This design was run with modified .lib files in place of the original ASAP7 PDK's. Gate delays, capacitances and power were changed (see the excerpt below), so these are not the results of the original ASAP7. The PDK's .lef, .gds and wire RC files are unchanged.

<file path="config.mk">
export PLATFORM = asap7
export DESIGN_NAME = b2s_receiver
export DESIGN_NICKNAME = d
export VERILOG_FILES = /design/src/rtl/b2s_receiver.sv
export SDC_FILE = /design/constraint.sdc
export NUM_CORES = 1
export LEC_CHECK = 0
export ABC_CLOCK_PERIOD_IN_PS = 1290
export BUFFER_PORTS_ARGS = -buffer_cell BUFx2_ASAP7_75t_R
export CELL_PAD_IN_SITES_DETAIL_PLACEMENT = 1
export CELL_PAD_IN_SITES_GLOBAL_PLACEMENT = 2
export CORE_MARGIN = 2
export CORE_UTILIZATION = 25
export CORNER = WC
export DETAILED_ROUTE_END_ITERATION = 10
export GPL_TIMING_DRIVEN = 1
export PLACE_DENSITY = 0.51
export SETUP_SLACK_MARGIN = 50.0
export SLEW_MARGIN = 20
export SYNTH_ARGS = -nofsm -noshare
export SYNTH_HDL_FRONTEND = slang
export SYNTH_SLANG_ARGS = --single-unit
export WC_NLDM_LIB_FILES = /design/modified/asap7sc7p5t_AO_RVT_SS_nldm_211120.lib /design/modified/asap7sc7p5t_INVBUF_RVT_SS_nldm_220122.lib /design/modified/asap7sc7p5t_OA_RVT_SS_nldm_211120.lib /design/modified/asap7sc7p5t_SIMPLE_RVT_SS_nldm_211120.lib /design/modified/asap7sc7p5t_SEQ_RVT_SS_nldm_220123.lib
</file>
<file path="constraint.sdc">
# times in ps, capacitances in fF
create_clock -name clk -period 1290 [get_ports clk]
set_clock_uncertainty 10 [all_clocks]
set_input_delay 258 -clock clk [delete_from_list [all_inputs] [get_ports clk]]
set_output_delay 258 -clock clk [all_outputs]
set_load 2 [all_outputs]
</file>
<file path="src/rtl/b2s_receiver.sv">
// b2s single-wire bus receiver.
// Decodes low-pulse-width frames into WIDTH-bit words.
`timescale 1ns/1ps
module b2s_receiver #(
  parameter int unsigned WIDTH     = 32,
  parameter int unsigned LOW1_MAX  = 15,
  parameter int unsigned START_MAX = 25,
  parameter int unsigned LOW0_MAX  = 40,
  parameter int unsigned HIGH_MAX  = 60
) (
  input  logic             clk,
  input  logic             rst_n,
  input  logic             b2s_din,
  output logic [WIDTH-1:0] dout,
  output logic             dout_valid,
  output logic             frame_err,
  output logic             busy
);

  localparam int unsigned NW = 10;
  localparam int unsigned CW = $clog2(WIDTH + 1);

  localparam logic [NW-1:0] L1_LIM = NW'(LOW1_MAX);
  localparam logic [NW-1:0] ST_LIM = NW'(START_MAX);
  localparam logic [NW-1:0] L0_LIM = NW'(LOW0_MAX);
  localparam logic [NW-1:0] LO_SAT = NW'(LOW0_MAX + 1);
  localparam logic [NW-1:0] HI_LIM = NW'(HIGH_MAX);
  localparam logic [NW-1:0] HI_SAT = NW'(HIGH_MAX + 1);
  localparam logic [CW-1:0] LAST   = CW'(WIDTH - 1);

  typedef enum logic [2:0] {
    S_IDLE,
    S_HDR,
    S_BIT,
    S_DONE,
    S_ERR
  } state_t;

  state_t           r_state;
  state_t           w_state_nx;
  logic             r_s1;
  logic             r_s2;
  logic             r_s2_d;
  logic [NW-1:0]    r_low_cnt;
  logic [NW-1:0]    r_high_cnt;
  logic [CW-1:0]    r_cnt;
  logic [CW-1:0]    w_cnt_nx;
  logic [WIDTH-1:0] r_shift;
  logic [WIDTH-1:0] w_shift_nx;
  logic             r_rst_err;
  logic             w_restart;
  logic             w_load;
  logic             w_rise;
  logic             w_c1;
  logic             w_cst;
  logic             w_c0;
  logic             w_hto;

  // Two-flop synchronizer plus one delayed copy for edge detect
  always_ff @(posedge clk or negedge rst_n) begin
    if (!rst_n) begin
      r_s1   <= 1'b1;
      r_s2   <= 1'b1;
      r_s2_d <= 1'b1;
    end else begin
      r_s1   <= b2s_din;
      r_s2   <= r_s1;
      r_s2_d <= r_s2;
    end
  end

  // Saturating low/high run-length counters on the synced line
  always_ff @(posedge clk or negedge rst_n) begin
    if (!rst_n) begin
      r_low_cnt  <= '0;
      r_high_cnt <= '0;
    end else if (!r_s2) begin
      if (r_s2_d)
        r_low_cnt <= NW'(1);
      else if (r_low_cnt != LO_SAT)
        r_low_cnt <= r_low_cnt + NW'(1);
    end else begin
      if (!r_s2_d)
        r_high_cnt <= NW'(1);
      else if (r_high_cnt != HI_SAT)
        r_high_cnt <= r_high_cnt + NW'(1);
    end
  end

  // Pulse classification, valid on the rise cycle
  always_comb begin
    w_rise = r_s2 & ~r_s2_d;
    w_c1   = (r_low_cnt != '0) && (r_low_cnt <= L1_LIM);
    w_cst  = (r_low_cnt > L1_LIM) && (r_low_cnt <= ST_LIM);
    w_c0   = (r_low_cnt > ST_LIM) && (r_low_cnt <= L0_LIM);
    w_hto  = r_s2 & r_s2_d & (r_high_cnt > HI_LIM);
  end

  // Frame FSM next-state and datapath controls
  always_comb begin
    w_state_nx = r_state;
    w_cnt_nx   = r_cnt;
    w_shift_nx = r_shift;
    w_restart  = 1'b0;
    w_load     = 1'b0;
    unique case (r_state)
      S_IDLE: begin
        if (w_rise && w_cst)
          w_state_nx = S_HDR;
      end
      S_HDR: begin
        w_cnt_nx = '0;
        if (w_hto)
          w_state_nx = S_ERR;
        else if (!r_s2)
          w_state_nx = S_BIT;
      end
      S_BIT: begin
        if (w_rise) begin
          if (w_c1 || w_c0) begin
            w_shift_nx = {w_c1, r_shift[WIDTH-1:1]};
            w_cnt_nx   = r_cnt + CW'(1);
            if (r_cnt == LAST) begin
              w_state_nx = S_DONE;
              w_load     = 1'b1;
            end
          end else if (w_cst) begin
            w_restart  = 1'b1;
            w_cnt_nx   = '0;
            w_state_nx = S_HDR;
          end else begin
            w_state_nx = S_ERR;
          end
        end else if (w_hto) begin
          w_state_nx = S_ERR;
        end
      end
      S_DONE:  w_state_nx = S_IDLE;
      S_ERR:   w_state_nx = S_IDLE;
      default: w_state_nx = S_IDLE;
    endcase
  end

  // FSM state, bit counter, shift register and output word
  always_ff @(posedge clk or negedge rst_n) begin
    if (!rst_n) begin
      r_state   <= S_IDLE;
      r_cnt     <= '0;
      r_shift   <= '0;
      r_rst_err <= 1'b0;
      dout      <= '0;
    end else begin
      r_state   <= w_state_nx;
      r_cnt     <= w_cnt_nx;
      r_shift   <= w_shift_nx;
      r_rst_err <= w_restart;
      if (w_load)
        dout <= w_shift_nx;
    end
  end

  // Status pulses decoded from the registered state
  always_comb begin
    busy       = (r_state == S_HDR) || (r_state == S_BIT);
    dout_valid = (r_state == S_DONE);
    frame_err  = (r_state == S_ERR) || r_rst_err;
  end

endmodule
</file>
<file path="asap7_excerpts/config.mk">
# From asap7/config.mk (excerpt)
# The design's config.mk overrides what is set with ?=.
export DONT_USE_CELLS          = *x1p*_ASAP7* *xp*_ASAP7*
export DONT_USE_CELLS          += SDF* ICG*
export IO_PLACER_H             ?= M4
export IO_PLACER_V             ?= M5
export MIN_ROUTING_LAYER       ?= M2
export MIN_CLK_ROUTING_LAYER   ?= M4
export MAX_ROUTING_LAYER       ?= M7
</file>
<file path="asap7_excerpts/tech.lef">
# From asap7/lef/asap7_tech_1x_201209.lef (excerpt)
LAYER M2
  TYPE ROUTING ;
  DIRECTION HORIZONTAL ;
  WIDTH 0.018 ;
  PITCH 0.045 0.036 ;
END M2
LAYER M3
  TYPE ROUTING ;
  DIRECTION VERTICAL ;
  PITCH 0.036 ;
  WIDTH 0.018 ;
END M3
LAYER M4
  TYPE ROUTING ;
  DIRECTION HORIZONTAL ;
  PITCH 0.048 ;
  WIDTH 0.024 ;
END M4
LAYER M5
  TYPE ROUTING ;
  DIRECTION VERTICAL ;
  PITCH 0.048 ;
  WIDTH 0.024 ;
END M5
LAYER M6
  TYPE ROUTING ;
  DIRECTION HORIZONTAL ;
  PITCH 0.064 ;
  WIDTH 0.032 ;
END M6
LAYER M7
  TYPE ROUTING ;
  DIRECTION VERTICAL ;
  PITCH 0.064 ;
  WIDTH 0.032 ;
  TYPE ROUTING ;
  DIRECTION VERTICAL ;
END M7
# From asap7/lef/asap7sc7p5t_28_R_1x_220121a.lef (excerpt)
SITE asap7sc7p5t
  CLASS CORE ;
  SIZE 0.054 BY 0.270 ;
END asap7sc7p5t
</file>
<file path="asap7_excerpts/setRC.tcl">
# From asap7/setRC.tcl (excerpt)
# Resistance in kohm and capacitance in fF, per um of wire. Final timing uses extracted values instead.
set_layer_rc -layer M2 -resistance 4.62311E-02 -capacitance 1.84542E-01
set_layer_rc -layer M3 -resistance 3.63251E-02 -capacitance 1.53955E-01
set_layer_rc -layer M4 -resistance 2.03083E-02 -capacitance 1.89434E-01
set_layer_rc -layer M5 -resistance 1.93005E-02 -capacitance 1.71593E-01
set_layer_rc -layer M6 -resistance 1.18619E-02 -capacitance 1.76146E-01
set_layer_rc -layer M7 -resistance 1.25311E-02 -capacitance 1.47030E-01
set_wire_rc -signal -resistance 3.23151E-02 -capacitance 1.73323E-01
set_wire_rc -clock -resistance 5.13971E-02 -capacitance 1.44549E-01
</file>
<file path="asap7_excerpts/modified/cells.lib">
/* modified .lib: these are not the original PDK's values */
/* An excerpt, not the whole library; the values are the modified ones that the flow read. It holds,
   for a selection of cell families, the type with the most total area after synthesis (run 1). Some
   cells of the worst setup path after layout (run 1) are included. Some of that path's arcs have
   their delay table, with only the index points near the path's slews and loads. Further tables are
   examples, with their first few index points only. All files have the units and conditions of the
   first. Everything else is left out. */
/* /design/modified/asap7sc7p5t_AO_RVT_SS_nldm_211120.lib (modified) */
library (asap7sc7p5t_AO_RVT_SS_nldm_211120) {
  delay_model : table_lookup;
  capacitive_load_unit (1,ff);
  leakage_power_unit : "1pW";
  time_unit : "1ps";
  voltage_unit : "1V";
  nom_voltage : 0.63;
  lu_table_template (delay_template_7x7_x1) {
    variable_1 : input_net_transition;
    variable_2 : total_output_net_capacitance;
  }
  power_lut_template (power_template_7x7_x1) {
    variable_1 : input_transition_time;
    variable_2 : total_output_net_capacitance;
  }
  cell (AO21x1_ASAP7_75t_R) {
    area : 0.08748;
    pin (Y) {
      direction : output;
      function : "(A1 * A2) + (B)";
      max_capacitance : 46.08;
      timing () {
        related_pin : "A2";
        timing_sense : positive_unate;
        timing_type : combinational;
        cell_fall (delay_template_7x7_x1) {
          index_1 ("5, 10, 20");
          index_2 ("1.44, 2.88, 5.76");
          values ( \
            "52.2044, 64.5526, 87.198", \
            "54.0066, 66.3868, 89.0463", \
            "58.5238, 70.9362, 93.6021" \
          );
        }
      }
    }
    pin (A1) {
      direction : input;
      capacitance : 0.617407;
    }
    pin (A2) {
      direction : input;
      capacitance : 0.633902;
    }
    pin (B) {
      direction : input;
      capacitance : 0.634969;
    }
  }
  cell (AOI21x1_ASAP7_75t_R) {
    area : 0.11664;
    leakage_power () {
      value : 1899.21;
    }
    pin (Y) {
      direction : output;
      function : "(!A1 * !B) + (!A2 * !B)";
      max_capacitance : 23.04;
      internal_power () {
        related_pin : "B";
        when : "(!A1 * !A2)";
        rise_power (power_template_7x7_x1) {
          index_1 ("5, 10, 20");
          index_2 ("0.36, 0.72");
          values ( \
            "0.186606, 0.188891", \
            "0.18339, 0.184602", \
            "0.179679, 0.180872" \
          );
        }
      }
    }
    pin (A1) {
      direction : input;
      capacitance : 1.23534;
    }
    pin (A2) {
      direction : input;
      capacitance : 1.06242;
    }
    pin (B) {
      direction : input;
      capacitance : 1.27962;
    }
  }
}
/* /design/modified/asap7sc7p5t_INVBUF_RVT_SS_nldm_220122.lib (modified) */
library (asap7sc7p5t_INVBUF_RVT_SS_nldm_211120) {
  lu_table_template (delay_template_7x7_x1) {
    variable_1 : input_net_transition;
    variable_2 : total_output_net_capacitance;
  }
  cell (BUFx2_ASAP7_75t_R) {
    area : 0.0729;
    leakage_power () {
      value : 1301.27;
    }
    pin (Y) {
      direction : output;
      function : "A";
      max_capacitance : 92.16;
    }
    pin (A) {
      direction : input;
      capacitance : 0.51663;
    }
  }
  cell (BUFx3_ASAP7_75t_R) {
    area : 0.08748;
    pin (Y) {
      direction : output;
      function : "A";
      max_capacitance : 92.16;
      timing () {
        related_pin : "A";
        timing_sense : positive_unate;
        timing_type : combinational;
        cell_fall (delay_template_7x7_x1) {
          index_1 ("80, 160, 320");
          index_2 ("23.04, 46.08");
          values ( \
            "99.3533, 141.896", \
            "116.983, 159.841", \
            "139.924, 182.778" \
          );
        }
      }
    }
    pin (A) {
      direction : input;
      capacitance : 0.599461;
    }
  }
  cell (INVx1_ASAP7_75t_R) {
    area : 0.04374;
    leakage_power () {
      value : 990.021;
    }
    pin (Y) {
      direction : output;
      function : "!A";
      max_capacitance : 46.08;
      timing () {
        related_pin : "A";
        timing_sense : negative_unate;
        timing_type : combinational;
        cell_rise (delay_template_7x7_x1) {
          index_1 ("5, 10, 20");
          index_2 ("0.72, 1.44");
          values ( \
            "9.43923, 13.8921", \
            "11.1202, 15.6038", \
            "14.4495, 19.0274" \
          );
        }
      }
    }
    pin (A) {
      direction : input;
      capacitance : 0.515102;
    }
  }
}
/* /design/modified/asap7sc7p5t_OA_RVT_SS_nldm_211120.lib (modified) */
library (asap7sc7p5t_OA_RVT_SS_nldm_211120) {
  lu_table_template (delay_template_7x7_x1) {
    variable_1 : input_net_transition;
    variable_2 : total_output_net_capacitance;
  }
  cell (OA21x2_ASAP7_75t_R) {
    area : 0.10206;
    leakage_power () {
      value : 2545.59;
    }
    pin (Y) {
      direction : output;
      function : "(A1 * B) + (A2 * B)";
      max_capacitance : 92.16;
      timing () {
        related_pin : "A1";
        timing_sense : positive_unate;
        timing_type : combinational;
        cell_rise (delay_template_7x7_x1) {
          index_1 ("5, 10, 20");
          index_2 ("1.44, 2.88, 5.76");
          values ( \
            "34.1229, 40.6794, 52.1231", \
            "35.8531, 42.4186, 53.866", \
            "39.7542, 46.2884, 57.7445" \
          );
        }
      }
    }
    pin (A1) {
      direction : input;
      capacitance : 0.466835;
    }
    pin (A2) {
      direction : input;
      capacitance : 0.494061;
    }
    pin (B) {
      direction : input;
      capacitance : 0.483763;
    }
  }
}
/* /design/modified/asap7sc7p5t_SIMPLE_RVT_SS_nldm_211120.lib (modified) */
library (asap7sc7p5t_SIMPLE_RVT_SS_nldm_211120) {
  lu_table_template (delay_template_7x7_x1) {
    variable_1 : input_net_transition;
    variable_2 : total_output_net_capacitance;
  }
  power_lut_template (power_template_7x7_x1) {
    variable_1 : input_transition_time;
    variable_2 : total_output_net_capacitance;
  }
  cell (AND2x2_ASAP7_75t_R) {
    area : 0.08748;
    leakage_power () {
      value : 3319.94;
    }
    pin (Y) {
      direction : output;
      function : "(A * B)";
      max_capacitance : 92.16;
      internal_power () {
        related_pin : "B";
        rise_power (power_template_7x7_x1) {
          index_1 ("5, 10, 20");
          index_2 ("1.44, 2.88, 5.76");
          values ( \
            "0.0763664, 0.0796939, 0.0826491", \
            "0.0754325, 0.0785395, 0.0815755", \
            "0.0734795, 0.0763571, 0.0792237" \
          );
        }
      }
    }
    pin (A) {
      direction : input;
      capacitance : 0.353522;
    }
    pin (B) {
      direction : input;
      capacitance : 0.387407;
    }
  }
  cell (AND4x1_ASAP7_75t_R) {
    area : 0.10206;
    pin (Y) {
      direction : output;
      function : "(A * B * C * D)";
      max_capacitance : 46.08;
      timing () {
        related_pin : "D";
        timing_sense : positive_unate;
        timing_type : combinational;
        cell_rise (delay_template_7x7_x1) {
          index_1 ("40, 80, 160, 320");
          index_2 ("5.76, 11.52, 23.04");
          values ( \
            "93.7408, 134.025, 213.706", \
            "100.146, 140.481, 220.179", \
            "110.146, 150.867, 230.638", \
            "125.499, 166.542, 246.826" \
          );
        }
      }
    }
    pin (A) {
      direction : input;
      capacitance : 0.436918;
    }
    pin (B) {
      direction : input;
      capacitance : 0.403643;
    }
    pin (C) {
      direction : input;
      capacitance : 0.400774;
    }
    pin (D) {
      direction : input;
      capacitance : 0.41592;
    }
  }
  cell (NAND2x1_ASAP7_75t_R) {
    area : 0.08748;
    leakage_power () {
      value : 1183.08;
    }
    pin (Y) {
      direction : output;
      function : "(!A) + (!B)";
      max_capacitance : 46.08;
    }
    pin (A) {
      direction : input;
      capacitance : 0.91565;
    }
    pin (B) {
      direction : input;
      capacitance : 0.9152;
    }
  }
  cell (NAND3x1_ASAP7_75t_R) {
    area : 0.16038;
    pin (Y) {
      direction : output;
      function : "(!A) + (!B) + (!C)";
      max_capacitance : 46.08;
      timing () {
        related_pin : "C";
        timing_sense : negative_unate;
        timing_type : combinational;
        cell_rise (delay_template_7x7_x1) {
          index_1 ("20, 40, 80");
          index_2 ("0.72, 1.44, 2.88");
          values ( \
            "40.8816, 48.8159, 63.8465", \
            "52.6374, 60.5701, 75.7618", \
            "71.9777, 82.1383, 99.7785" \
          );
        }
      }
    }
    pin (A) {
      direction : input;
      capacitance : 1.19325;
    }
    pin (B) {
      direction : input;
      capacitance : 1.1594;
    }
    pin (C) {
      direction : input;
      capacitance : 1.10809;
    }
  }
  cell (NOR2x1_ASAP7_75t_R) {
    area : 0.08748;
    leakage_power () {
      value : 1528.36;
    }
    pin (Y) {
      direction : output;
      function : "(!A * !B)";
      max_capacitance : 46.08;
      timing () {
        related_pin : "A";
        timing_sense : negative_unate;
        timing_type : combinational;
        cell_rise (delay_template_7x7_x1) {
          index_1 ("5, 10, 20");
          index_2 ("0.72, 1.44");
          values ( \
            "17.152, 22.8716", \
            "19.1595, 24.9215", \
            "22.6347, 28.4398" \
          );
        }
      }
    }
    pin (A) {
      direction : input;
      capacitance : 0.911999;
    }
    pin (B) {
      direction : input;
      capacitance : 0.926984;
    }
  }
  cell (OR3x1_ASAP7_75t_R) {
    area : 0.08748;
    leakage_power () {
      value : 1213.76;
    }
    pin (Y) {
      direction : output;
      function : "(A) + (B) + (C)";
      max_capacitance : 46.08;
      timing () {
        related_pin : "A";
        timing_sense : positive_unate;
        timing_type : combinational;
        cell_rise (delay_template_7x7_x1) {
          index_1 ("5, 10");
          index_2 ("0.72, 1.44, 2.88");
          values ( \
            "30.8013, 38.6043, 53.5566", \
            "33.5936, 41.435, 56.4578" \
          );
        }
      }
    }
    pin (A) {
      direction : input;
      capacitance : 0.444835;
    }
    pin (B) {
      direction : input;
      capacitance : 0.413831;
    }
    pin (C) {
      direction : input;
      capacitance : 0.414253;
    }
  }
  cell (TIEHIx1_ASAP7_75t_R) {
    area : 0.04374;
    leakage_power () {
      value : 0.981812;
    }
    pin (H) {
      direction : output;
      function : "1";
    }
  }
  cell (XOR2x2_ASAP7_75t_R) {
    area : 0.16038;
    leakage_power () {
      value : 4114.41;
    }
    pin (Y) {
      direction : output;
      function : "(A * !B) + (!A * B)";
      max_capacitance : 92.16;
      timing () {
        related_pin : "A";
        timing_sense : positive_unate;
        timing_type : combinational;
        when : "!B";
        cell_rise (delay_template_7x7_x1) {
          index_1 ("5, 10, 20");
          index_2 ("1.44, 2.88");
          values ( \
            "38.8759, 46.0615", \
            "40.5901, 47.7604", \
            "43.5431, 50.7131" \
          );
        }
      }
    }
    pin (A) {
      direction : input;
      capacitance : 0.974343;
    }
    pin (B) {
      direction : input;
      capacitance : 1.03633;
    }
  }
}
/* /design/modified/asap7sc7p5t_SEQ_RVT_SS_nldm_220123.lib (modified) */
library (asap7sc7p5t_SEQ_RVT_SS_nldm_220123) {
  lu_table_template (delay_template_7x7) {
    variable_1 : input_net_transition;
    variable_2 : total_output_net_capacitance;
  }
  power_lut_template (passive_power_template_7x1) {
    variable_1 : input_transition_time;
  }
  cell (DFFASRHQNx1_ASAP7_75t_R) {
    area : 0.37908;
    leakage_power () {
      value : 5005.49;
    }
    pin (QN) {
      direction : output;
      function : "IQN";
      max_capacitance : 46.08;
      timing () {
        related_pin : "CLK";
        timing_sense : non_unate;
        timing_type : rising_edge;
        cell_fall (delay_template_7x7) {
          index_1 ("20, 40, 80, 160");
          index_2 ("5.76, 11.52, 23.04");
          values ( \
            "179.37, 224.471, 304.727", \
            "188.892, 234.041, 314.272", \
            "204.174, 249.33, 329.489", \
            "225.789, 270.973, 351.131" \
          );
        }
      }
    }
    pin (CLK) {
      direction : input;
      capacitance : 0.48172;
      internal_power () {
        when : "(!D * !RESETN * !SETN * !QN)";
        rise_power (passive_power_template_7x1) {
          index_1 ("5, 10");
          values ( \
            "0.180428, 0.179092" \
          );
        }
      }
    }
    pin (D) {
      direction : input;
      capacitance : 0.58587;
    }
    pin (RESETN) {
      direction : input;
      capacitance : 0.781468;
    }
    pin (SETN) {
      direction : input;
      capacitance : 1.13932;
    }
    ff (IQN,IQNN) {
      clear : "!SETN";
      clocked_on : "CLK";
      next_state : "!D";
      preset : "!RESETN";
    }
  }
}
</file>
(results with the modified .lib)
# Cells and area after synthesis (run 1), for the excerpt's cell types
[synth_cell_usage]
columns = ["cell", "count", "total_area_um2"]
rows = [
  ["DFFASRHQNx1", 96, 36.392],
  ["AOI21x1", 63, 7.348],
  ["AND2x2", 45, 3.937],
  ["BUFx2", 31, 2.260],
  ["INVx1", 50, 2.187],
  ["OA21x2", 18, 1.837],
  ["OR3x1", 19, 1.662],
  ["AO21x1", 18, 1.575],
  ["NAND2x1", 14, 1.225],
  ["AND4x1", 7, 0.714],
  ["XOR2x2", 3, 0.481],
  ["NOR2x1", 5, 0.437],
  ["NAND3x1", 2, 0.321],
  ["BUFx3", 1, 0.087],
  ["TIEHIx1", 1, 0.044],
  ["other types (17)", 86, 8.690],
  ["all cells", 459, 69.197],
]

# Cell delays on the worst setup path of the routed design (run 1)
# Loads are pin plus wire capacitance. Wire resistance can move a delay away from a plain table lookup.
[layout_path_start]
path_type = "flip-flop to flip-flop"
launch_clock_arrival_ps = 116.7
[layout_path_arcs]
columns = ["cell", "arc", "edge_in_out", "wire_delay_in_ps", "in_slew_ps", "load_fF", "cell_delay_ps"]
rows = [
  ["DFFASRHQNx1", "CLK->QN", "rise->fall", 0.0, 56.9, 6.49, 200.8],
  ["AND4x2", "B->Y", "fall->fall", 0.5, 132.6, 0.84, 58.9],
  ["AO21x1", "A2->Y", "fall->fall", 0.1, 16.6, 2.69, 67.6],
  ["NAND3x1", "C->Y", "fall->rise", 0.2, 55.1, 2.55, 81.0],
  ["AND4x1", "D->Y", "rise->rise", 0.5, 96.5, 12.21, 145.4],
  ["NAND2x1", "A->Y", "rise->fall", 4.4, 208.1, 6.37, 122.9],
  ["BUFx3", "A->Y", "fall->fall", 0.7, 165.8, 34.50, 131.7],
  ["AOI21x1", "A2->Y", "fall->rise", 17.1, 164.5, 0.68, 55.1],
]
[layout_path_end]
arrival_ps = 1003.6
required_ps = 1353.2
slack_ps = 349.7

(results with the modified .lib)
==> results of run 1 <==
[power by group through the flow]
stage | sequential (uW) | clock (uW) | combinational, uW
4_1_cts | 76.8 | 41.5 | 44.2
6_report | 76.4 | 40.2 | 43.7
3_5_place_dp | 78.2 | 0 | 44.0
2_1_floorplan | 75.4 | 0 | 38.2
5_1_grt | 78.1 | 43.6 | 47.3
3_3_place_gp | 78.1 | 0 | 43.6
[final timing paths]
check | from | endpoint | depth (start not counted)
max | r_low_cnt[0]$_DFFE_PN0P_ | dout[24]$_DFFE_PN0P_ | 7
min | r_s1$_DFF_PN1_ | r_s2$_DFF_PN1_ | 1
max reg2reg | r_low_cnt[0]$_DFFE_PN0P_ | dout[24]$_DFFE_PN0P_ | 7
min reg2reg | r_s1$_DFF_PN1_ | r_s2$_DFF_PN1_ | 1
max in group asynchronous | rst_n | r_s1$_DFF_PN1_ | 2
min in group asynchronous | rst_n | dout[8]$_DFFE_PN0P_ | 1
[cell usage after synthesis (7+ instances only)]
library cell,instances
AND2x2,45
AND3x1,45
AND4x1,7
AO21x1,18
AOI21x1,63
BUFx2,31
DFFASRHQNx1,96
INVx1,50
NAND2x1,14
OA21x2,18
OAI21x1,12
OR2x2,7
OR3x1,19
[flip-flops by register name, indices dropped and copies added, names as in the netlist]
name        flops
r_shift        31
r_state         3
r_s2            1
r_cnt           6
r_high_cnt     10
r_rst_err       1
r_s1            1
r_s2_d          1
dout           32
r_low_cnt      10
[placed cells by master, fill, tap and decap left out, types with 2 or more instances in the layout]
cell,instances
AND2x2,45
AND3x1,45
AND4x1,7
AND5x1,2
AO21x1,18
AO32x1,2
AOI21x1,63
BUFx16f,2
BUFx2,38
BUFx3,2
BUFx4,9
BUFx5,2
BUFx6f,2
DFFASRHQNx1,96
INVx1,51
INVx8,3
NAND2x1,14
NAND3x1,2
NOR2x1,5
OA211x2,3
OA21x2,18
OAI21x1,12
OR2x2,7
OR3x1,19
OR4x1,3
OR4x2,2
TIEHIx1,96
XOR2x2,3
[per-stage QoR]
stage	util	power, uW	std cells	setup slack, ps	hold slack, ps
after floorplan	-	113.6	554	512.6	79.14
after global placement	0.2833	121.8	683	370.4	79.48
after detailed placement	0.2843	122.2	685	351.3	81.41
after CTS	0.2924	162.4	701	343.8	79.65
after global routing	0.2947	169.0	703	299.0	82.10
final	0.2947	160.3	703	349.7	78.52
[metal layers]
metal	vias up	wire, um	GRT usage
M4	31	47	0.01020
M5	0	29	0.01174
M1	1661	-	-
M7	-	0	0
M6	0	0	0
M3	98	700	0.08173
M2	2559	615	0.09276
[area by class of cell]
class / instances / area (um^2)
clock buffers: 9 / 0.9185
clock inverters: 7 / 1.268
fillers: 1453 / 192.6
inverters: 51 / 2.260
multi-input cells: 276 / 27.76
flip-flops and latches: 96 / 36.39
well taps: 122 / 3.558
tie cells: 96 / 4.199
repair buffers: 46 / 4.112
[cell families after synthesis]
group | after synthesis | synth area share
xor+xnor | 3 | 0.006953
flops | 96 | 0.5259
compound gates | 119 | 0.1917
other cells | 1 | 0.0006321
simple gates | 154 | 0.2025
buf+inv | 86 | 0.07227
==> metrics.md, run 1 <==
| Metric | Value |
|---|---|
| Outcome | `finished clean` |
| Post-route cell area | `roughly 80 um^2` |
| Vias in the first global route | `4260` |
| Fmax | `1063 MHz` |
| Main synth FF type | `DFFASRHQNx1` |
| Postcts setup bufs | `0` |
| Area leader, netlist | `DFFASRHQNx1` |
| DR pass1 iterations | `2` |
| Clock group share of total power | `0.251` |
| Detailed-route DRC error count | `0` |
| Core area | `273.0 um^2` |
| Area Overhead vs Synth | `16.29%` |
| Post-CTS Resized | `0` |
| Synth Warn # | `1` |
| Row cnt | `a little over 60` |
| Worst hold path type | `reg2reg` |
| CTS Hold Bufs | `0` |
| Grt ovf | `0` |
| Yosys reg bits | `96` |
| CP peak stage delay | `201 ps` |
| Syn Inst Count | `459` |
| Unique masters post-synth | `32` |
| Synthesized area | `69.20 um^2` |
| Antenna-violating nets left | `0` |
| Placer Congestion | `0.5124` |
| Antenna diodes | `0` |
| RSZ-0062 raised after global routing | `false` |
| Drt total wl | `1392 um` |
| Fin. max-slew vios | `0` |
| Layout cell share with drive strength beyond 1 | `0.2478` |
| Critical Path Fanout Max | `27` |
| Ports | `38` |
| Fraction of registers with async set/reset | `1.000` |
| Placed cell areas | `77.64 um^2` |
| Switching part of the total power | `0.4277` |
| Starting density of the core | `0.2534` |
| Fin crit share | `0.7289` |
| Final net count | `~580` |
| Port Buffer Count | `37` |
| CP delay by family, top | `simple AND/OR/NAND/NOR gates` |
| DRT iter0 DRCs | `87` |
| Post-synthesis area per instance | `between 0.15 and 0.2 um^2` |
| Total CTS buffers | `9` |
| CP Cell Sequence | `AND4x2 > AO21x1 > NAND3x1 > AND4x1 > NAND2x1 > BUFx3 > AOI21x1` |
| PwrDens | `~2000 nW/um^2` |
| FF-to-FF setup slack | `350 ps` |
| Register area share after synthesis | `0.5259` |
| Die Height | `20.64 um` |
| Critical path endpoint category | `flip-flop` |
| First-pass GRT wire length | `2244 um` |
| WP buf/inv | `1` |
| Final-report hold violation count | `0` |
| Req. time, crit path | `1353 ps` |
| Setup TNS | `0 ps` |
| Top cells by area, synth | `DFFASRHQNx1 53%, AOI21x1 11%, AND2x2 5.7%, AND3x1 5.7%, BUFx2 3.3%` |
| Worst-path clk slew | `about 60 ps` |
| CTS sink count | `96` |
| Pleak | `1.010 uW` |
| Seq pwr share | `0.477` |
| Final setup viols | `0` |
| Routed vias/inst | `6.186` |
| Die width | `20.64 um` |
| H-tree levels | `3` |
| Vias | `4349` |
| Combinational Power Share | `0.273` |
| Total GRT Usage | `0.04037` |
| Worst-path cell with the longest stage delay | `DFFASRHQNx1` |
| Critical path class | `reg2reg` |
| Internal power | `90.74 uW` |
| Largest net degree at the start of global routing | `66` |
| Root Driver | `BUFx4` |
| Slew HR | `0.2748` |
| Longest Clk Path Bufs | `2` |
| Clock period minus worst slack | `around 940 ps` |
| Worst-margin pin slew | `232.1 ps` |
| Die area | `around 430 um^2` |
| Critical Path Start Type | `flip-flop` |
| DP HPWL | `942.9 um` |
| TritonCTS clock tree | `done` |
| Yosys top cell area share | `0.5259` |
| Worst ir drop on vdd | `520.9 uV` |
| Switching Power | `68.56 uW` |
| Wire length per cell | `between 1.5 and 2 um` |
| Max-Cap Viols | `0` |
| Clock insertion delay at the later pin of the skew report | `120 ps` |
| CP arrival | `1004 ps` |
No activity file was read; power rests on OpenSTA's default activity.
==> run 2: changes to the inputs <==
--- a/config.mk
+++ b/config.mk
@@ -5,7 +5,7 @@
 export SDC_FILE = /design/constraint.sdc
 export NUM_CORES = 1
 export LEC_CHECK = 0
-export ABC_CLOCK_PERIOD_IN_PS = 1290
+export ABC_CLOCK_PERIOD_IN_PS = 855
 export BUFFER_PORTS_ARGS = -buffer_cell BUFx2_ASAP7_75t_R
 export CELL_PAD_IN_SITES_DETAIL_PLACEMENT = 1
 export CELL_PAD_IN_SITES_GLOBAL_PLACEMENT = 2
@@ -14,7 +14,7 @@
 export CORNER = WC
 export DETAILED_ROUTE_END_ITERATION = 10
 export GPL_TIMING_DRIVEN = 1
-export PLACE_DENSITY = 0.51
+export PLACE_DENSITY = 0.53
 export SETUP_SLACK_MARGIN = 50.0
 export SLEW_MARGIN = 20
 export SYNTH_ARGS = -nofsm -noshare
==> constraint.sdc (replaced) <==
# times in ps, capacitances in fF
create_clock -name clk -period 855 [get_ports clk]
set_clock_uncertainty 10 [all_clocks]
set_input_delay 171 -clock clk [delete_from_list [all_inputs] [get_ports clk]]
set_output_delay 171 -clock clk [all_outputs]
set_load 2 [all_outputs]
(results with the modified .lib)
==> metrics.md, run 2 (synthesis gave the netlist of run 1 again) <==
| Metric | Value |
|---|---|
| Critical Path Start Type | `flip-flop` |
| Antenna-violating nets left | `0 (unchanged)` |
| FF-to-FF setup slack | `93 ps (-257 ps)` |
| Final-report hold violation count | `0 (unchanged)` |
| Antenna diodes | `0 (unchanged)` |
| Wire length per cell | `1.873 um (-5.4%)` |
| Placer Congestion | `0.5113 (-0.21%)` |
| R2r worst-path depth | `7 (unchanged)` |
| RSZ-0062 raised after global routing | `false` |
| Largest net degree at the start of global routing | `70 (+6.1%)` |
| DP HPWL | `924.9 um (-1.9%)` |
| Final net count | `585 (+1.0%)` |
| TritonCTS clock tree | `done` |
| Longest Clk Path Bufs | `2 (unchanged)` |
| Req. time, crit path | `927 ps (-426 ps)` |
| Slew HR | `0.2641 (-0.01077)` |
| Die width | `20.64 um (unchanged)` |
| Core area | `273.0 um^2 (unchanged)` |
| Starting density of the core | `0.2534 (unchanged)` |
| Row cnt | `61 (unchanged)` |
| Outcome | `finished clean` |
| Worst-margin pin slew | `235.5 ps (+3.445 ps)` |
| Drt total wl | `1328 um (-4.6%)` |
| Pleak | `0.9997 uW (-0.99%)` |
| CP arrival | `834 ps (-169 ps)` |
| Worst hold margin | `24.92 ps (-53.60 ps)` |
| First-pass GRT wire length | `2223 um (-0.94%)` |
| Worst hold path type | `in2reg` |
| Detailed-route DRC error count | `0 (unchanged)` |
| Clock insertion delay at the later pin of the skew report | `119 ps (-2 ps)` |
| Port Buffer Count | `37 (unchanged)` |
| Critical path endpoint category | `flip-flop` |
| Worst ir drop on vdd | `758.5 uV (+46%)` |
| Final setup viols | `0 (unchanged)` |
| Setup TNS | `0 ps (unchanged)` |
| Max-Cap Viols | `0 (unchanged)` |
| Util after Layout | `0.2961 (+0.001389)` |
| Vias in the first global route | `4262 (+0.047%)` |
| Ports | `38 (unchanged)` |
| Total GRT Usage | `0.03935 (-0.001014)` |
| Grt ovf | `0 (unchanged)` |
| R2r endpoint | `r_cnt[2]$_DFFE_PN0P_` |
| Most flops, register | `dout` |
| Hold Path Depth | `1 (unchanged)` |
| Fin. max-slew vios | `0 (unchanged)` |
| Most frequent cells in the layout | `96 x DFFASRHQNx1, 96 x TIEHIx1, 63 x AOI21x1` |
| Routed vias/inst | `6.130 (-0.91%)` |
| Die area | `425.8 um^2 (unchanged)` |
| Max FFs per register | `32 (unchanged)` |
| RR Startpoint | `r_low_cnt[1]$_DFFE_PN0P_` |
| Hold path endpoint | `r_s1$_DFF_PN1_` |
| Hold Startpoint | `b2s_din` |
| Worst-path clk slew | `57 ps (-2 ps)` |
| Regs by FF count | `dout x32, r_shift x31` |
| Root Driver | `BUFx4` |
| Clock period minus worst slack | `762.4 ps (-177.9 ps)` |
| Fmax | `1312 MHz (+23%)` |
| Critical path class | `reg2reg` |
| Area Overhead vs Synth | `16.83%` |
| CTS sink count | `96 (unchanged)` |
| Layout cell share with drive strength beyond 1 | `0.2572 (+0.009392)` |
| Vias | `4346 (-0.069%)` |
| Fin crit share | `0.8917 (+0.1628)` |
| Critical Path Fanout Max | `69 (+160%)` |
| Total CTS buffers | `9 (unchanged)` |
| PwrDens | `2966 nW/um^2 (+49%)` |
| H-tree levels | `3 (unchanged)` |
| Worst Setup SP | `r_low_cnt[1]$_DFFE_PN0P_` |
| DR pass1 iterations | `3 (+1)` |
| DRT iter0 DRCs | `80 (-8.0%)` |
| Die Height | `20.64 um (unchanged)` |
[run 2: changes by cell type in the layout (fill, tap and decap cells not counted), sizes merged]
cell     before  now
BUF          55   61
CKINVDC       2    5
INV          56   53
[run 2: stage by stage]
stage / std cells / power [uW] / setup WS [ps] / instance area (um^2)
after global routing: 709 / 252.9 / 61.15 / 80.85
after global placement: 690 / 182.9 / 60.91 / 77.87
after floorplan: 554 / 170.9 / 77.63 / 73.35
after detailed placement: 690 / 183.7 / 54.11 / 77.87
after CTS: 709 / 244.1 / 80.97 / 80.85
final: 709 / 239.8 / 92.57 / 80.85
[run 2: worst max path at each step]
stage	to	slack (ps)
finish	r_cnt[2]$_DFFE_PN0P_	93
global route	r_cnt[2]$_DFFE_PN0P_	61
CTS	busy	81
detailed placement	r_low_cnt[9]$_DFFE_PN0P_	54
global placement	r_low_cnt[9]$_DFFE_PN0P_	61
floorplan	r_low_cnt[9]$_DFFE_PN0P_	78
[run 2: area by class of cell]
type                            count  area, um^2
Clock buffer                        9      0.9185
Clock inverter                      7       1.808
Sequential cell                    96       36.39
Fill cell                        1483       192.2
Timing Repair Buffer               52       3.951
Multi-Input combinational cell    276       27.76
Tap cell                          122       3.558
Tie cell                           96       4.199
Inverter                           51       2.260
[run 2: routing by layer]
layer / GRT usage / vias up / wire length [um] / share of wire
M1: - / 1673 / - / -
M2: 0.09070 / 2544 / 592 / 0.45
M3: 0.07979 / 99 / 657 / 0.49
M4: 0.01102 / 30 / 49 / 0.037
M5: 0.009879 / 0 / 27 / 0.020
M6: 0 / 0 / 0 / 0
M7: 0 / - / 0 / 0
[run 2: timing repair]
action	in CTS	in global routing
hold buffers	0	0
endpoints found under the hold margin	0	0
endpoints found under the setup margin	2	0
setup buffers	3	0
resized for setup	0	0
[run 2: where the power goes]
group	switching, uW	internal (uW)
clock	43.7	15.9
sequential	21.9	92.3
combinational	36.6	28.4
total	102	137
[run 2: critical path, cell delays in order, from the launching register on]
cell and delay, ps:
DFFASRHQNx1 173, AND2x2 69, OR3x1 89, NAND3x1 70
AND4x1 70, BUFx5 93, AO32x1 95, AO21x1 47
==> run 3: changes to the inputs <==
==> constraint.sdc (replaced) <==
# times in ps, capacitances in fF
create_clock -name clk -period 855 [get_ports clk]
set_clock_uncertainty 10 [all_clocks]
set_input_delay 171 -clock clk [delete_from_list [all_inputs] [get_ports clk]]
set_output_delay 171 -clock clk [all_outputs]
set_load 10 [all_outputs]
(results with the modified .lib)
==> metrics.md, run 3 (synthesis gave the netlist of run 1 again) <==
| Metric | Value |
|---|---|
| Root Driver | `BUFx4` |
| TritonCTS clock tree | `done` |
| Placer Congestion | `0.5113 (unchanged)` |
| Dpl ws | `54.11 ps (unchanged)` |
| Core area | `273.0 um^2 (unchanged)` |
| Slew HR | `0.2641 (about the same)` |
| Most flops, register | `dout` |
| Worst-margin pin slew | `235.5 ps (-0.001747 ps)` |
| DP HPWL | `924.9 um (unchanged)` |
| Worst hold path type | `in2reg` |
| First-pass GRT wire length | `2223 um (unchanged)` |
| Crit path depth | `7 (unchanged)` |
| CP peak stage delay | `173 ps (about the same)` |
| Worst ir drop on vdd | `759.2 uV (about the same)` |
| Critical Path End | `r_cnt[2]$_DFFE_PN0P_` |
| PwrDens | `3020 nW/um^2 (+1.8%)` |
| M4 wire len | `49 um (unchanged)` |
| Fmax | `1312 MHz (about the same)` |
| WL M2 | `592 um (unchanged)` |
| Critical path endpoint category | `flip-flop` |
| Final net count | `585 (unchanged)` |
| Routed vias/inst | `6.130 (unchanged)` |
| Area Overhead vs Synth | `16.86% (about the same)` |
| Fin crit share | `0.8912 (about the same)` |
| Fillers | `1484 (+0.067%)` |
| Pleak | `1.001 uW (+0.11%)` |
| Critical path class | `reg2reg` |
| Dpl cells | `690 (unchanged)` |
| Final setup viols | `0 (unchanged)` |
| Grt ovf | `0 (unchanged)` |
| Port Buffer Count | `37 (unchanged)` |
| Clock period minus worst slack | `761.9 ps (-0.4811 ps)` |
| Max FFs per register | `32 (unchanged)` |
| M3 wire length | `657 um (unchanged)` |
| Total GRT Usage | `0.03935 (unchanged)` |
| Die width | `20.64 um (unchanged)` |
| Total CTS buffers | `9 (unchanged)` |
| Outcome | `finished clean` |
| Longest Clk Path Bufs | `2 (unchanged)` |
| Die Height | `20.64 um (unchanged)` |
| R2r endpoint | `r_cnt[2]$_DFFE_PN0P_` |
| Vias in the first global route | `4262 (unchanged)` |
| CP Cell Sequence | `AND2x2 > OR3x1 > NAND3x1 > AND4x1 > BUFx5 > AO32x1 > AO21x1` |
| Worst-path cell with the longest stage delay | `DFFASRHQNx1` |
| Fin. max-slew vios | `0 (unchanged)` |
| Largest net degree at the start of global routing | `70 (unchanged)` |
| Total power | `244.2 uW (+1.9%)` |
| Detailed-route DRC error count | `0 (unchanged)` |
| H-tree levels | `3 (unchanged)` |
| Antenna-violating nets left | `0 (unchanged)` |
| CP delay by family, top | `simple AND/OR/NAND/NOR gates` |
| Setup WS post-layout | `93.05 ps (+0.4811 ps)` |
| WP buf/inv | `1 (unchanged)` |
| CP arrival | `834 ps (about the same)` |
| DRT iter0 DRCs | `80 (unchanged)` |
| Row cnt | `61 (unchanged)` |
| Max-Cap Viols | `0 (unchanged)` |
| CTS sink count | `96 (unchanged)` |
| DR pass1 iterations | `3 (unchanged)` |
| Worst Setup SP | `r_low_cnt[1]$_DFFE_PN0P_` |
| Antenna diodes | `0 (unchanged)` |
| Critical Path Start Type | `flip-flop` |
| Fin cells | `709 (unchanged)` |
| Worst-path clk slew | `57 ps (about the same)` |
| Layout cell share with drive strength beyond 1 | `0.2589 (+0.001704)` |
| Critical Path Fanout Max | `69 (unchanged)` |
| RSZ-0062 raised after global routing | `false` |
| Starting density of the core | `0.2534 (unchanged)` |
| Wire length per cell | `1.873 um (unchanged)` |
| Die area | `425.8 um^2 (unchanged)` |
| R2r worst-path depth | `7 (unchanged)` |
| Clock insertion delay at the later pin of the skew report | `119 ps (about the same)` |
| Drt total wl | `1328 um (unchanged)` |
| FF-to-FF setup slack | `93 ps (about the same)` |
| Req. time, crit path | `927 ps (about the same)` |
| Final-report hold violation count | `0 (unchanged)` |
| Most frequent cells in the layout | `96 x DFFASRHQNx1, 96 x TIEHIx1, 63 x AOI21x1` |
| Setup TNS | `0 ps (unchanged)` |
| RR Startpoint | `r_low_cnt[1]$_DFFE_PN0P_` |
| CTS Hold Bufs | `0 (unchanged)` |
| Vias | `4346 (unchanged)` |
| Util after Layout | `0.2962 (about the same)` |
| Regs by FF count | `dout x32, r_shift x31` |
| Ports | `38 (unchanged)` |
run 3: layout make-up:
cell class | instances | area (um^2) | area share
tap | 122 | 3.558 | 0.04400
timing repair buffer | 52 | 3.951 | 0.04886
multi-input combinational | 276 | 27.77 | 0.3435
tie | 96 | 4.199 | 0.05193
sequential | 96 | 36.39 | 0.4501
inverter | 51 | 2.260 | 0.02795
clock buffer | 9 | 0.9185 | 0.01136
clock inverter | 7 | 1.808 | 0.02236
run 3: how the worst min path moves through the flow:
stage | slack, ps | start | depth (start not counted) | endpoint
6_report | 25 | b2s_din | 1 | r_s1$_DFF_PN1_
5_1_grt | 12 | b2s_din | 1 | r_s1$_DFF_PN1_
4_1_cts | 18 | b2s_din | 1 | r_s1$_DFF_PN1_
3_5_place_dp | 81 | r_s1$_DFF_PN1_ | 1 | r_s2$_DFF_PN1_
3_3_place_gp | 81 | r_s1$_DFF_PN1_ | 1 | r_s2$_DFF_PN1_
2_1_floorplan | 79 | r_s1$_DFF_PN1_ | 1 | r_s2$_DFF_PN1_
run 3: power by group:
part           total, uW  internal [uW]  switching (uW)
Sequential           114           92.3            21.9
Combinational       70.2           28.5            41.0
Clock               59.6           15.9            43.7
Total                244            137             107
run 3: per-layer routing:
metal,up-vias,part of all wire,global-route usage
M7,-,0,0
M6,0,0,0
M5,0,0.020,0.009879
M4,30,0.037,0.01102
M3,99,0.49,0.07979
M2,2544,0.45,0.09070
M1,1673,-,-
run 3: what timing repair did:
action	CTS	global route
endpoints found under the setup margin	2	1
gates resized for setup	0	1
setup buffers	3	0
run 3: stage by stage:
step | area (um^2) | hold WS, ps
detailed placement | 77.87 | 81.07
finish | 80.86 | 24.92
global placement | 77.87 | 81.37
floorplan | 73.35 | 79.14
global route | 80.86 | 12.20
CTS | 80.85 | 18.02
